### src/rtl/alu_nibble_sequencer.sv
// Multi-cycle front-end for a 4-bit 74181-style ALU. It accepts a wide request, feeds the ALU
// one nibble per clock (LSB first), ripples the active-low carry through a register and
// returns the assembled result over a valid/ready handshake.
module alu_nibble_sequencer #(
   parameter int unsigned NIBBLES = 4
) (
   input  logic                   clk,
   input  logic                   rst_n,
   input  logic                   req_valid_in,
   output logic                   req_ready_out,
   input  logic [4*NIBBLES-1:0]   op_a_in,
   input  logic [4*NIBBLES-1:0]   op_b_in,
   input  logic [3:0]             s_in,
   input  logic                   M_in,
   input  logic                   Ci_inverse_in,
   output logic                   resp_valid_out,
   input  logic                   resp_ready_in,
   output logic [4*NIBBLES-1:0]   result_out,
   output logic                   Co_inverse_out,
   output logic                   AequalsB_out,
   output logic [3:0]             alu_a_out,
   output logic [3:0]             alu_b_out,
   output logic [3:0]             alu_s_out,
   output logic                   alu_M_out,
   output logic                   alu_Ci_inverse_out,
   input  logic [3:0]             alu_Y_in,
   input  logic                   alu_Co_inverse_in,
   input  logic                   alu_AequalsB_in
);

   localparam int unsigned IdxW = (NIBBLES > 1) ? $clog2(NIBBLES) : 1;

   typedef enum logic [1:0] {StIdle, StRun, StDone} state_e;

   state_e                       state_q, state_d;
   logic [IdxW-1:0]              idx_q;
   logic [NIBBLES-1:0][3:0]      a_q, b_q, result_q;
   logic [3:0]                   s_q;
   logic                         m_q;
   logic                         carry_q;
   logic                         eq_q;

   logic                         accept;
   logic                         last_nibble;
   logic                         resp_taken;

   assign accept      = (state_q == StIdle) & req_valid_in;
   assign last_nibble = (idx_q == IdxW'(NIBBLES - 1));
   assign resp_taken  = (state_q == StDone) & resp_ready_in;

   // State register
   always_ff @(posedge clk or negedge rst_n) begin
      if (!rst_n) begin
         state_q <= StIdle;
      end else begin
         state_q <= state_d;
      end
   end

   // Next-state logic
   always_comb begin
      state_d = state_q;
      unique case (state_q)
         StIdle:  if (accept) state_d = StRun;
         StRun:   if (last_nibble) state_d = StDone;
         StDone:  if (resp_taken) state_d = StIdle;
         default: state_d = StIdle;
      endcase
   end

   // Operand latch, per-nibble result/flag accumulation and carry ripple
   always_ff @(posedge clk or negedge rst_n) begin
      if (!rst_n) begin
         a_q      <= '0;
         b_q      <= '0;
         s_q      <= '0;
         m_q      <= 1'b0;
         carry_q  <= 1'b1;
         idx_q    <= '0;
         result_q <= '0;
         eq_q     <= 1'b0;
      end else if (accept) begin
         a_q      <= op_a_in;
         b_q      <= op_b_in;
         s_q      <= s_in;
         m_q      <= M_in;
         carry_q  <= Ci_inverse_in;
         idx_q    <= '0;
         result_q <= '0;
         eq_q     <= 1'b1;
      end else if (state_q == StRun) begin
         result_q[idx_q] <= alu_Y_in;
         eq_q            <= eq_q & alu_AequalsB_in;
         // Logic mode ignores the ALU carry so the entry carry is simply held.
         if (!m_q) begin
            carry_q <= alu_Co_inverse_in;
         end
         idx_q <= idx_q + 1'b1;
      end
   end

   // Handshake outputs and ALU drive
   always_comb begin
      req_ready_out      = (state_q == StIdle);
      resp_valid_out     = (state_q == StDone);
      result_out         = result_q;
      Co_inverse_out     = m_q | carry_q;
      AequalsB_out       = eq_q;
      alu_a_out          = '0;
      alu_b_out          = '0;
      alu_s_out          = s_q;
      alu_M_out          = m_q;
      alu_Ci_inverse_out = carry_q;
      if (state_q == StRun) begin
         alu_a_out = a_q[idx_q];
         alu_b_out = b_q[idx_q];
      end
   end

endmodule

### config.mk
export PLATFORM = asap7
export DESIGN_NAME = alu_nibble_sequencer
export DESIGN_NICKNAME = d
export VERILOG_FILES = /design/src/rtl/alu_nibble_sequencer.sv
export SDC_FILE = /design/constraint.sdc
export NUM_CORES = 1
export LEC_CHECK = 0
export ABC_AREA = 1
export BUFFER_PORTS_ARGS = -buffer_cell BUFx2_ASAP7_75t_R
export CORE_MARGIN = 2
export CORE_UTILIZATION = 30
export CORNER = TC
export CTS_CLUSTER_SIZE = 8
export DETAILED_ROUTE_END_ITERATION = 10
export PLACE_DENSITY = 0.55
export SYNTH_ARGS = -nofsm -noshare
export SYNTH_HDL_FRONTEND = slang
export SYNTH_SLANG_ARGS = --single-unit
### constraint.sdc
# times in ps, capacitances in fF
create_clock -name clk -period 245 [get_ports clk]
set_input_delay 12.25 -clock clk [delete_from_list [all_inputs] [get_ports clk]]
set_output_delay 12.25 -clock clk [all_outputs]
set_load 3 [all_outputs]
Yosys cells after proc, flatten, opt, wreduce, memory -nomap -nowiden
Cells that the tools add are included.
{ "totals": {"register_bits": 59, "input_bits": 48, "output_inout_bits": 34} }
{ "op_classes": {"n_reduce_logical": 5, "bitwise_logic": 4, "muxes": 22, "n_eq_ne": 7, "addsub": 1, "magnitude_cmp": 2} }
{ "ops": {"columns": ["operator", "n"], "rows": [
  ["$mux 16", 2],
  ["$mux 4", 5],
  ["$bmux 4 s2", 2],
  ["$bwmux 16", 1],
  ["$mux 2", 5],
  ["$demux 4 s2", 1],
  ["$ne 2x1->1 const B", 3],
  ["$pmux 2 s3", 1],
  ["$mux 1", 5],
  ["$eq 2x2->1 const B", 2],
  ["$and 1x1->1", 3],
  ["$lt 2x3->1 const B", 1],
  ["$reduce_and 3->1", 1],
  ["$add 2x1->2 const B", 1],
  ["$eq 2x1->1 const B", 1],
  ["$ge 2x1->1 const B", 1],
  ["$logic_not 2->1", 1],
  ["$ne 2x2->1 const B", 1],
  ["$reduce_and 2->1", 1],
  ["$reduce_bool 2->1", 1],
  ["$logic_and 1x1->1", 1],
  ["$or 1x1->1", 1]
]} }

Depth between registers and ports, before layout
Gate-level depths: netlist (run 1).
{ "depth": {"depth_word": 7, "ltp_mapped": 7} }

Worst setup path after synthesis (run 1)
OpenSTA, ideal clock, no wires.
{ "synth_path": {"path_type": "flip-flop to flip-flop", "from": "reg state_q[1]", "to": "reg result_q, in the netlist result_out[10]", "setup_slack_ps": 37.7, "synth_period_minus_slack_ps": 207.3, "n_path_buf": 2, "required_ps": 218.1, "setup_time_ps": 26.9, "arrival_ps": 180.3, "path_stages_with_launch": 6, "path_cell_list": "DFFASRHQNx1 > BUFx6f > NAND3x2 > BUFx6f > OAI21x1 > OAI21x1"} }
{ "synth_between": {"elab_chain_len": 3, "elab_cells_between_ends": 5, "cone_classes": "1 x eq/ne; 1 x mux; 1 x bitwise; 2 x reduce/logical"} }
{ "synth_lines": {"columns": ["element", "line_no", "text"], "rows": [
  ["from (decl)", "35", "state_e state_q, state_d;"],
  ["from (signal assigned)", "54", "state_q <= StIdle;"],
  ["from (signal assigned)", "56", "state_q <= state_d;"],
  ["$logic_not 2->1", "47", "assign accept = (state_q == StIdle) & req_valid_in;"],
  ["$and 1x1->1", "47", null],
  ["$mux 16 or $reduce_bool 2->1 (tied branches)", null, null],
  ["to (signal, indexed assignment)", "92", "result_q[idx_q] <= alu_Y_in;"],
  ["to (decl)", "37", "logic [NIBBLES-1:0][3:0] a_q, b_q, result_q;"]
]} }
Several ways; a longest one is shown, not always the timed one.
A chain may end at the register's enable or synchronous reset.

Worst setup path in the final report (run 1)
{ "layout_path": {"from": "reg idx_q[1]", "to": "out alu_b_out[2]"} }
{ "layout_between": {"elab_chain_len": 3} }
{ "layout_lines": {"columns": ["element", "line_no", "text"], "rows": [
  ["from (decl)", "36", "logic [IdxW-1:0] idx_q;"],
  ["from (signal assigned)", "98", "idx_q <= idx_q + 1'b1;"],
  ["$bmux 4 s2", "116", "alu_b_out = b_q[idx_q];"],
  ["$mux 4 (implied by the code)", "116", null],
  ["$mux 4", "114", "if (state_q == StRun) begin"],
  ["to (decl)", "22", "output logic [3:0] alu_b_out,"]
]} }
No other way between the ends. The select of a mux whose other input is x is not followed.

==> results, run 1 <==
- The core outline area is around 150 µm².
- The fraction of final layout cells with drive strength greater than 1 is between 50 and 60%.
- After clock tree synthesis, the clock-pin slew on the worst setup and hold paths is slightly above 20 ps.
- The count of maximum capacitance violations is 0.
- The pre-antenna-repair detailed-routing pass consisted of 2 iterations.
- The DRC violation count after routing is 0.
- In this run the tool buffered the top-level ports with 81 buffer cells.
- STA puts the critical path data required time at ~230 ps.
- The number of vias per cell is about 5.3.
- Setup repair after global routing could not meet its margin everywhere.
- The aggregate routed wire length is 1120 µm.
- The count of cell types in the netlist is 26.
- The total track usage is roughly 5.2%.
- The overall die area is around 270 µm².
- The final count of hold timing violations came to 0.
- The initial core utilization is ~31%.
- The final critical path takes up 106% of the cycle.
- The count of final max-slew check failures is 0.
- Synthesis handed over a netlist of about 320 instances.
- The mean instance size in the synthesized netlist is about 0.14 µm².
- The DRC marker count from the first detailed-route iteration is ~40.
- In the final layout, flip-flops and latches occupy ~22 µm².
- The worst max-slew margin expressed relative to the limit is about three fifths.
- The clock passes through at most 2 buffers.
- The clock root buffer master is BUFx4.
- In this run the core area contains 45 standard-cell rows.
- The power consumption is 1810 µW.
- The number of antenna diodes is 0.
- The final worst clock skew is 3.47 ps.
- The clock latency reported for the late side of the worst-skew pair is approximately 61 ps.
- The CTS tree is done.
- The path class of the lowest-slack min-delay path is input pin to flop.
- The synthesis-to-layout area growth is 46.9%.
- Derived from the worst setup path, the maximum achievable clock frequency is slightly below 4000 MHz.
- The setup path with the least slack is of type flop to output port.
- Across all setup checks in the final design, the least slack found is -15.0 ps.
- The filler cells instantiated in the layout total between 800 and 900.
- For this run, the number of Yosys warnings is 1.
- Synthesis inferred ~60 register bits.
- The placed standard-cell area is between 50 and 60 µm².
- Setup violations remaining at the end of the flow were counted as 8.
- The first global-routing pass estimated between 1500 and 2000 µm of wire.
- In this run the static leakage power is 0.0497 µW.
- OpenSTA, run right after detailed placement, puts the worst setup slack at around 4.4 ps.
- The final reports fail on negative setup slack.
- The pin count of the biggest net entering global routing is 39.
- The count of nets after finishing is 624.
- The width of the chip is approximately 16 µm.
- The arrival time at the worst endpoint is about 250 ps.
- The minimum period implied by the final worst setup slack is around 260 ps.
- The post-synthesis sequential area ratio is 48.8%.
- The total negative slack for setup checks is -97.2 ps.
- Summed over all layers, the global routing overflow is 0.
- The H-tree was split into 3 levels.
- After legalization and detailed placement, the total HPWL measured around 790 µm.
- The final RePlAce weighted congestion is ~0.52.
- In this run the vertical extent of the chip is about 16 µm.
- The total I/O pin count is just over 80.
- Clock tree synthesis found a total of 59 sinks.
- Dividing the detail-routed wire length by the instance count gives 1.66 µm.
- IR analysis of the VDD net gives a maximum drop of between 0.005 and 0.006 V.
- The routed layout has 3546 vias.
- The multi-input gate area in the final layout is ~18 µm².
- The critical path capture point type is an output port.
- The number of clock buffers inserted by TritonCTS is 9.
- The via count of the first global-routing pass came to ~3.5k.
- STA classifies the critical path startpoint as a flop.
- The detail route stage leaves a number of antenna-violating nets equal to 0.
- Of all nets on the critical path, the largest fanout is 5.
- The flow ran to the end, but the final reports show violations.
- The power density over cell area is between 20000 and 30000 mW/mm².
- After routing the design area is approximately 67 µm².
- At the pin with the least slew margin, the transition time is between 100 and 150 ps.
- After synthesis the cells add up to 45.9 µm².
[state kept, by name (all words and copies together) (netlist names)]
signal,count
alu_M_out,1
alu_s_out,4
result_out,16
b_q,16
a_q,16
alu_Ci_inverse_out,1
idx_q,2
state_q,2
AequalsB_out,1
[cell families after synthesis]
logic type,count (synthesis),share of synthesized area (%)
flip-flops,59,48.8
AND/OR/NAND/NOR,80,17.1
other,1,0.0954
AO/OA/AOI/OAI,90,21.9
buffers and inverters,89,12.1
[final timing paths]
check                              start                 end  slack [ps]  cells after the start
setup / recovery                idx_q[1]        alu_b_out[2]         -15                      6
hold reg to reg            result_out[2]       result_out[2]          56                      1
max in group asynchronous          rst_n              a_q[3]         169                      5
min in group asynchronous          rst_n  alu_Ci_inverse_out          14                      5
setup reg to reg              state_q[0]       result_out[4]          12                      6
hold / removal                op_b_in[8]              b_q[8]           4                      4
[synthesized netlist by cell type]
library cell	number	share of area, %
BUFx12f	3	1.7
NOR2x1	2	0.38
INVx3	2	0.32
NAND3x1	2	0.70
INVx4	2	0.38
NAND2x1	23	4.4
TIEHIx1	1	0.095
BUFx2	1	0.16
INVx2	3	0.38
NOR3x1	1	0.35
BUFx6f	5	1.6
OR3x1	1	0.19
OAI21x1	20	5.1
AND3x1	1	0.19
AO21x1	21	4.0
AOI22x1	16	5.1
NOR2x2	4	1.3
AND2x2	42	8.0
AO21x2	20	4.5
NAND2x2	3	0.95
BUFx3	3	0.57
BUFx4f	2	0.51
NAND3x2	1	0.64
INVx1	68	6.5
DFFASRHQNx1	59	49
AOI21x1	13	3.3
[area by class of cell]
class                           instances  area share (%)
Tie cell                               59            3.83
Timing Repair Buffer                  200            23.5
Tap cell                               90            3.90
Clock buffer                           16            2.92
Sequential cell                        59            33.2
Inverter                               75            5.28
Multi-Input combinational cell        172            27.4
[power by group]
group          internal (µW)  total, µW  switching (µW)
sequential               455        516            61.0
clock                    145        244            99.6
combinational            491       1050             557
total                   1090       1810             718
[routing by layer]
layer	vias up	global-route usage (%)	wire length, µm
M1	1438	-	-
M2	1904	11.5	461
M3	162	9.87	505
M4	42	2.43	103
M5	0	1.73	46
M6	0	0	0
M7	-	0	0
[critical path, cell delays in order (launching register included)]
cell	delay (ps)
DFFASRHQNx1	62
BUFx6f	27
NOR2x2	16
BUFx6f	23
AOI22x1	16
AOI21x1	16
BUFx3	23
[layout by cell type (no fill, tap or decap), types with 2 or more instances in the layout]
cell type / n
DFFASRHQNx1: 59
INVx1: 67
BUFx8: 4
AND2x4: 3
BUFx4: 9
AOI21x1: 13
BUFx3: 28
NOR2x1: 2
NAND2x2: 3
INVx4: 4
AO21x2: 20
NAND3x1: 2
NAND2x1: 23
AOI22x1: 16
TIEHIx1: 59
INVx3: 3
AND2x2: 38
OAI21x1: 20
NOR2x2: 6
AO21x1: 21
BUFx6f: 8
BUFx2: 164
[what timing repair did]
item,4_1_cts,5_1_grt
setup buffers,15,4
hold buffers,87,3
resized for setup,23,8
endpoints found under the hold margin,80,3
pin swaps,14,7
setup endpoints to repair,10,36
gates cloned,3,0
[through the flow]
stage               utilization, %  hold WS (ps)  cells
global placement              37.5          36.6    543
detailed placement            37.5          37.0    543
floorplan                        -         -14.4    377
CTS                           44.6         0.582    664
global route                  45.2         0.165    671
finish                        45.2          3.95    671
Power figures use the tool's default switching activity.
==> run 2, diff against run 1 <==
Settings changed: ABC_AREA 1 to unset.
==> results, run 2 <==
- Outcome: complete, but fails checks (unchanged).
- Violations in the final reports: negative setup slack (unchanged).
- Top post-synthesis cells by area: DFFASRHQNx1 51%, AO21x1 8.0%, OA211x2 7.7% (was DFFASRHQNx1 49%, AND2x2 8.0%, INVx1 6.5%).
- Setup repair after global routing missed its margin: yes (unchanged).
- The final period utilization came to 112% (was 106%).
- The synthesized flop and latch total is 59 (unchanged).
- The number of clock sinks is 59 (unchanged).
- The DRC marker count from the first detailed-route iteration is 92 (was 41).
- The critical path capture point type was an output port (unchanged).
- The CTS tree was done (unchanged).
- The type of element launching the critical path is a flop (unchanged).
- The number of inserted filler cells in the final layout is 765 (was 804).
- The number of vias per cell came to 5.72 (was 5.28).
- The most frequently used flop master after synthesis is DFFASRHQNx1 (unchanged).
- The count of yosys warnings during synthesis is 1 (unchanged).
- The multi-input gate area in the final layout was 17.3 µm² (was 18.4 µm²).
- The top-area cell type share of the netlist area is 50.9% (was 48.8%).
- The final RePlAce weighted congestion is 0.525 (was 0.523).
- The smallest setup slack after layout came to -28.6 ps (was -15.0 ps).
- The overall die area came to 259 µm² (was 268 µm²).
- The most repeated cell in the gate-level netlist after synthesis is DFFASRHQNx1 (was INVx1).
- The worst-margin pin slew is 89.3 ps (was 126 ps).
- The required time reported for the critical path endpoint is 233 ps (about the same).
- The fmax is 3660 MHz (was 3850 MHz).
- The core outline area was 143 µm² (was 149 µm²).
- The worst max-slew margin expressed relative to the limit came to 72.1% (was 60.6%).
- The biggest fanout along the worst timing path came to 6 (was 5).
- The number of standard cells after synthesis is 300 (was 319).
- The via count of the first global-routing pass was 3509 (was 3463).
- The final count of hold timing violations is 0 (unchanged).
- The width of the chip was 16.1 µm (was 16.4 µm).
- The worst setup timing slack at the placement stage is 25.1 ps (was 4.36 ps).
- The DRC violation count after routing is 0 (unchanged).
- The number of buffers added on ports is 81 (unchanged).
- The via count of the routed design was 3702 (was 3546).
- The initial core utilization is 30.7% (was 30.8%).
- The fraction of final layout cells with drive strength greater than 1 is 52.4% (was 50.9%).
- The clock root buffer master is BUFx4 (unchanged).
- The worst hold slack is 3.09 ps (was 3.95 ps).
- The number of antenna diodes is 0 (unchanged).
- The total congestion overflow after global routing is 0 (unchanged).
- The clock slew at the register clock pins of the worst setup and hold paths was 21 ps (was 20 ps).
- The maximum clock insertion buffer count came to 2 (unchanged).
- The dominant cell type by area after synthesis is DFFASRHQNx1 (unchanged).
- The count of H-tree levels built during CTS was 3 (unchanged).
- The count of maximum capacitance violations is 0 (unchanged).
- The share of the core filled with cells in the final layout is 46.1% (was 45.2%).
- The number of clock buffers inserted by TritonCTS is 9 (unchanged).
- The arrival time at the worst endpoint came to 261 ps (was 248 ps).
- The wire length of the first global-routing pass is 1830 µm (was 1760 µm).
- The path class of the lowest-slack min-delay path was input pin to flop (unchanged).
- The HPWL after detailed placement is 812 µm (was 793 µm).
- The combined area of all synthesized cells was 43.9 µm² (was 45.9 µm²).
- The die extent in y is 16.1 µm (was 16.4 µm).
- The count of final max-slew check failures is 0 (unchanged).
- Most frequent cells after synthesis: 59 x DFFASRHQNx1, 45 x INVx1, 40 x AO21x1 (was 68 x INVx1, 59 x DFFASRHQNx1, 42 x AND2x2).
- The pin count of the biggest net entering global routing is 33 (was 39).
- The minimum period implied by the final worst setup slack is 274 ps (was 260 ps).
- The reported leakage power is 0.0482 µW (was 0.0497 µW).
- The sequential cell area is 22.4 µm² (unchanged).
- The total track usage is 5.56% (was 5.21%).
- The power density over cell area is 27700 mW/mm² (was 26800 mW/mm²).
- The first-pass iteration count of the detailed router is 3 (was 2).
- The count of cell types in the netlist is 27 (was 26).
- The aggregate routed wire length is 1170 µm (was 1120 µm).
- The type of the setup path with the least slack is flop to output port (unchanged).
- The count of nets after finishing is 602 (was 624).
- Top library cells by usage in the layout, fill and taps aside: 167 x BUFx2, 59 x DFFASRHQNx1, 59 x TIEHIx1 (was 164 x BUFx2, 67 x INVx1, 59 x DFFASRHQNx1, 59 x TIEHIx1, 38 x AND2x2).
- The setup violation total in the final timing report is 8 (unchanged).
- The share of async-settable or async-resettable flops after synthesis is 100% (unchanged).
- The total I/O pin count was 82 (unchanged).
- The synthesis-to-layout area growth is 50.1% (was 46.9%).
- The clock latency reported for the late side of the worst-skew pair was 62 ps (was 61 ps).
- The post-route antenna net violation count was 0 (unchanged).
- The final worst clock skew was 3.94 ps (was 3.47 ps).
- The most common cell after layout, fill and taps aside is BUFx2 (unchanged).
- The highest ir drop seen on vdd was 0.00450 V (was 0.00570 V).
- The wire length per cell after detailed routing is 1.80 µm (was 1.66 µm).
- The mean instance size in the synthesized netlist is 0.146 µm² (was 0.144 µm²).
- The post-synthesis sequential area ratio came to 50.9% (was 48.8%).
- The placement row count came to 44 (was 45).
==> run 2: metal layers <==
layer  wire, µm  global-route usage (%)  up-vias
M5           56                    2.44        0
M1            -                       -     1461
M4          113                    2.37       46
M2          488                    12.7     1978
M7            0                       0        -
M6            0                       0        0
M3          507                    9.88      217
==> run 2: cell families after synthesis <==
group,Yosys count,synth area share [%]
AOI/OAI and AO/OA,85,20.9
buffers and inverters,70,9.89
DFF,59,50.9
other,1,0.0996
and+or+nand+nor,85,18.2
==> run 2: area by class of cell <==
cell class              count  share of cell area, %
inverters                  48                   3.32
repair buffers            207                   26.0
clock inverters             3                  0.332
well taps                  88                   3.89
flip-flops and latches     59                   33.9
clock buffers              13                   2.39
multi-input cells         170                   26.2
tie cells                  59                   3.92
==> run 2: repair_timing <==
item / 4_1_cts / 5_1_grt
hold buffers: 79 / 14
setup buffers: 5 / 8
gates cloned: 4 / 0
endpoints found under the hold margin: 60 / 14
setup endpoints to repair: 9 / 10
pin swaps: 6 / 1
gates resized for setup: 32 / 5
==> run 2: report_power, final <==
part | internal (µW) | leakage (µW) | total [µW] | switching (µW)
Clock | 122 | 0.00223 | 229 | 107
Sequential | 464 | 0.00993 | 534 | 69.9
Combinational | 562 | 0.0361 | 1060 | 498
==> run 2: critical path, cell delays in order (launching register included) <==
cell	delay [ps]
DFFASRHQNx1	60
BUFx6f	26
BUFx12f	20
NAND2x1	8
OA211x2	36
OA21x2	27
BUFx6f	19
==> run 2: worst paths after layout <==
path	slack (ps)	cells past startpoint	start	end
setup reg to reg	11	6	state_q[1]	b_q[3]
max in group asynchronous	161	5	rst_n	alu_Ci_inverse_out
hold reg to reg	63	1	result_out[2]	result_out[2]
min in group asynchronous	14	5	rst_n	a_q[10]
setup / recovery	-29	6	idx_q[1]	alu_b_out[2]
hold / removal	3	4	op_a_in[14]	a_q[14]
==> run 2: stage by stage <==
step                power (µW)  instances  TNS (ps)  cell area [µm²]
floorplan                 1240        358         0             46.5
global placement          1420        522         0             54.5
detailed placement        1420        522         0             54.5
CTS                       1800        626      -238             64.1
global route              1900        647      -299             65.9
finish                    1820        647      -222             65.9
==> run 3, diff against run 2 <==
Settings changed: CAP_MARGIN set to 20, RECOVER_POWER set to 100, SKIP_LAST_GASP set to 1.
==> results, run 3 (same netlist as run 2, synthesis figures left out) <==
- Outcome: complete, but fails checks (unchanged).
- Violations in the final reports: negative setup slack (unchanged).
- The overall die area is 259 µm² (unchanged).
- The count of nets after finishing was 602 (unchanged).
- The pin count of the biggest net entering global routing came to 33 (unchanged).
- The placement row count is 44 (unchanged).
- The launching instance or port of the critical path is idx_q[1] (unchanged).
- The clock slew at the register clock pins of the worst setup and hold paths is 21 ps (about the same).
- The critical path capture point type is an output port (unchanged).
- The highest layer used for signal routing was M5 (unchanged).
- The hold path depth is 4 (unchanged).
- The die extent in y is 16.1 µm (unchanged).
- The fmax is 3660 MHz (about the same).
- The number of antenna diodes was 0 (unchanged).
- The final period utilization is 112% (about the same).
- Top library cells by usage in the layout, fill and taps aside: 172 x BUFx2, 59 x DFFASRHQNx1, 59 x TIEHIx1 (was 167 x BUFx2, 59 x DFFASRHQNx1, 59 x TIEHIx1).
- The most common cell after layout, fill and taps aside was BUFx2 (unchanged).
- The reported leakage power is 0.0476 µW (was 0.0482 µW).
- The end point of the critical path is alu_b_out[2] (unchanged).
- The number of buffers added on ports was 81 (unchanged).
- The aggregate routed wire length came to 1170 µm (unchanged).
- The arrival time at the worst endpoint is 261 ps (about the same).
- The count of maximum capacitance violations is 0 (unchanged).
- The critical path's largest stage delay is 60 ps (about the same).
- The dominant cell type by count on the critical path was BUFx6f (unchanged).
- The core outline area is 143 µm² (unchanged).
- The biggest fanout along the worst timing path is 6 (unchanged).
- The fraction of final layout cells with drive strength greater than 1 is 52.2% (was 52.4%).
- The length in cells of the worst reg-to-reg path is 6 (unchanged).
- The number of clock sinks is 59 (unchanged).
- The final RePlAce weighted congestion is 0.525 (unchanged).
- The wire length the detailed router placed on M2 is 486 µm (was 488 µm).
- The startpoint of the worst hold path is op_a_in[14] (unchanged).
- The via count of the routed design is 3699 (was 3702).
- The clock root buffer master is BUFx4 (unchanged).
- The setup violation total in the final timing report is 23 (was 8).
- The count of H-tree levels built during CTS is 3 (unchanged).
- The slack of the worst reg-to-reg path is -8 ps (was 11 ps).
- The worst max-slew margin expressed relative to the limit is 65.0% (was 72.1%).
- The type of the setup path with the least slack was flop to output port (unchanged).
- The wire length per cell after detailed routing is 1.80 µm (unchanged).
- The critical register-to-register path startpoint is state_q[0] (was state_q[1]).
- The worst setup timing slack at the placement stage was 25.1 ps (unchanged).
- The total track usage is 5.56% (unchanged).
- The number of clock buffers inserted by TritonCTS is 9 (unchanged).
- The wire length of the first global-routing pass is 1830 µm (unchanged).
- The clock latency reported for the late side of the worst-skew pair is 62 ps (about the same).
- The DRC violation count after routing is 0 (unchanged).
- The final worst clock skew is 3.92 ps (was 3.94 ps).
- The endpoint of the worst-slack reg-to-reg timing path is b_q[3] (unchanged).
- The via count of the first global-routing pass is 3509 (unchanged).
- The post-route antenna net violation count is 0 (unchanged).
- The synthesis-to-layout area growth is 49.5% (was 50.1%).
- The required time reported for the critical path endpoint is 233 ps (about the same).
- The maximum clock insertion buffer count is 2 (unchanged).
- The HPWL after detailed placement was 812 µm (unchanged).
- The final count of hold timing violations is 0 (unchanged).
- The initial core utilization was 30.7% (unchanged).
- The smallest setup slack after layout is -28.5 ps (was -28.6 ps).
- The type of element launching the critical path is a flop (unchanged).
- The share of the core filled with cells in the final layout is 45.9% (was 46.1%).
- The number of inserted filler cells in the final layout is 771 (was 765).
- The M3 wirelength from detailed routing is 511 µm (was 507 µm).
- Setup repair after global routing missed its margin: yes (unchanged).
- The CTS tree is done (unchanged).
- Worst-path cell chain: BUFx6f, BUFx12f, NAND2x1, OA211x2, OA21x2, BUFx6f (unchanged).
- The width of the chip is 16.1 µm (unchanged).
- The worst-margin pin slew is 112 ps (was 89.3 ps).
- The total I/O pin count is 82 (unchanged).
- The master of the slowest instance on the critical path is DFFASRHQNx1 (unchanged).
- The count of final max-slew check failures is 0 (unchanged).
- The highest ir drop seen on vdd was 0.00450 V (about the same).
- The total congestion overflow after global routing is 0 (unchanged).
- The power density over cell area is 27600 mW/mm² (was 27700 mW/mm²).
- The first-pass iteration count of the detailed router is 3 (unchanged).
- The DRC marker count from the first detailed-route iteration is 85 (was 92).
- The M4 layer wire length in the routed design is 111 µm (was 113 µm).
- The minimum period implied by the final worst setup slack is 274 ps (about the same).
- The path class of the lowest-slack min-delay path is input pin to flop (unchanged).
- The number of vias per cell is 5.72 (about the same).
run 3: metrics by stage:
stage / instance area [µm²] / total power [µW] / TNS (ps) / hold WS, ps / std cells
after global placement: 54.5 / 1420 / 0 / 31.1 / 522
after floorplan: 46.5 / 1240 / 0 / -14.4 / 358
after detailed placement: 54.5 / 1420 / 0 / 31.7 / 522
after global routing: 65.7 / 1890 / -496 / 0.00399 / 647
after CTS: 64.1 / 1800 / -238 / 0.0775 / 626
final: 65.7 / 1820 / -273 / 3.05 / 647
run 3: report_power, final:
part | internal [µW] | switching (µW)
logic | 556 | 497
clock network | 122 | 107
registers | 464 | 69.7
total | 1140 | 674
run 3: per-layer routing:
metal / vias to the layer above / GRT usage, %
M7: - / 0
M6: 0 / 0
M5: 0 / 2.44
M4: 46 / 2.37
M3: 200 / 9.88
M2: 1992 / 12.7
M1: 1461 / -
run 3: cell type report:
class	count	area, µm²	area share [%]
Multi-Input combinational cell	170	17.3	26.3
Timing Repair Buffer	207	16.9	25.7
Inverter	48	2.17	3.31
Sequential cell	59	22.4	34.1
Tie cell	59	2.58	3.93
Tap cell	88	2.57	3.91
Clock buffer	13	1.57	2.40
Clock inverter	3	0.219	0.333
run 3: how the worst min path moves through the flow:
stage,endpoint
finish,a_q[14]
global route,b_q[0]
CTS,b_q[11]
detailed placement,result_out[6]
global placement,AequalsB_out
floorplan,alu_Ci_inverse_out
run 3: timing repair:
action                                 CTS  global route
setup buffers                            5             8
setup endpoints to repair                9            10
pin swaps                                6             1
endpoints found under the hold margin   60            14
gates cloned                             4             0
resized for setup                       32             5
hold buffers                            79            14
run 3: worst max-delay path, delay by kind of cell, from the launching register on:
kind	cells	cell delay (ps)
buf+inv	3	65
compound gates	2	62
flops	1	60
simple gates	1	8
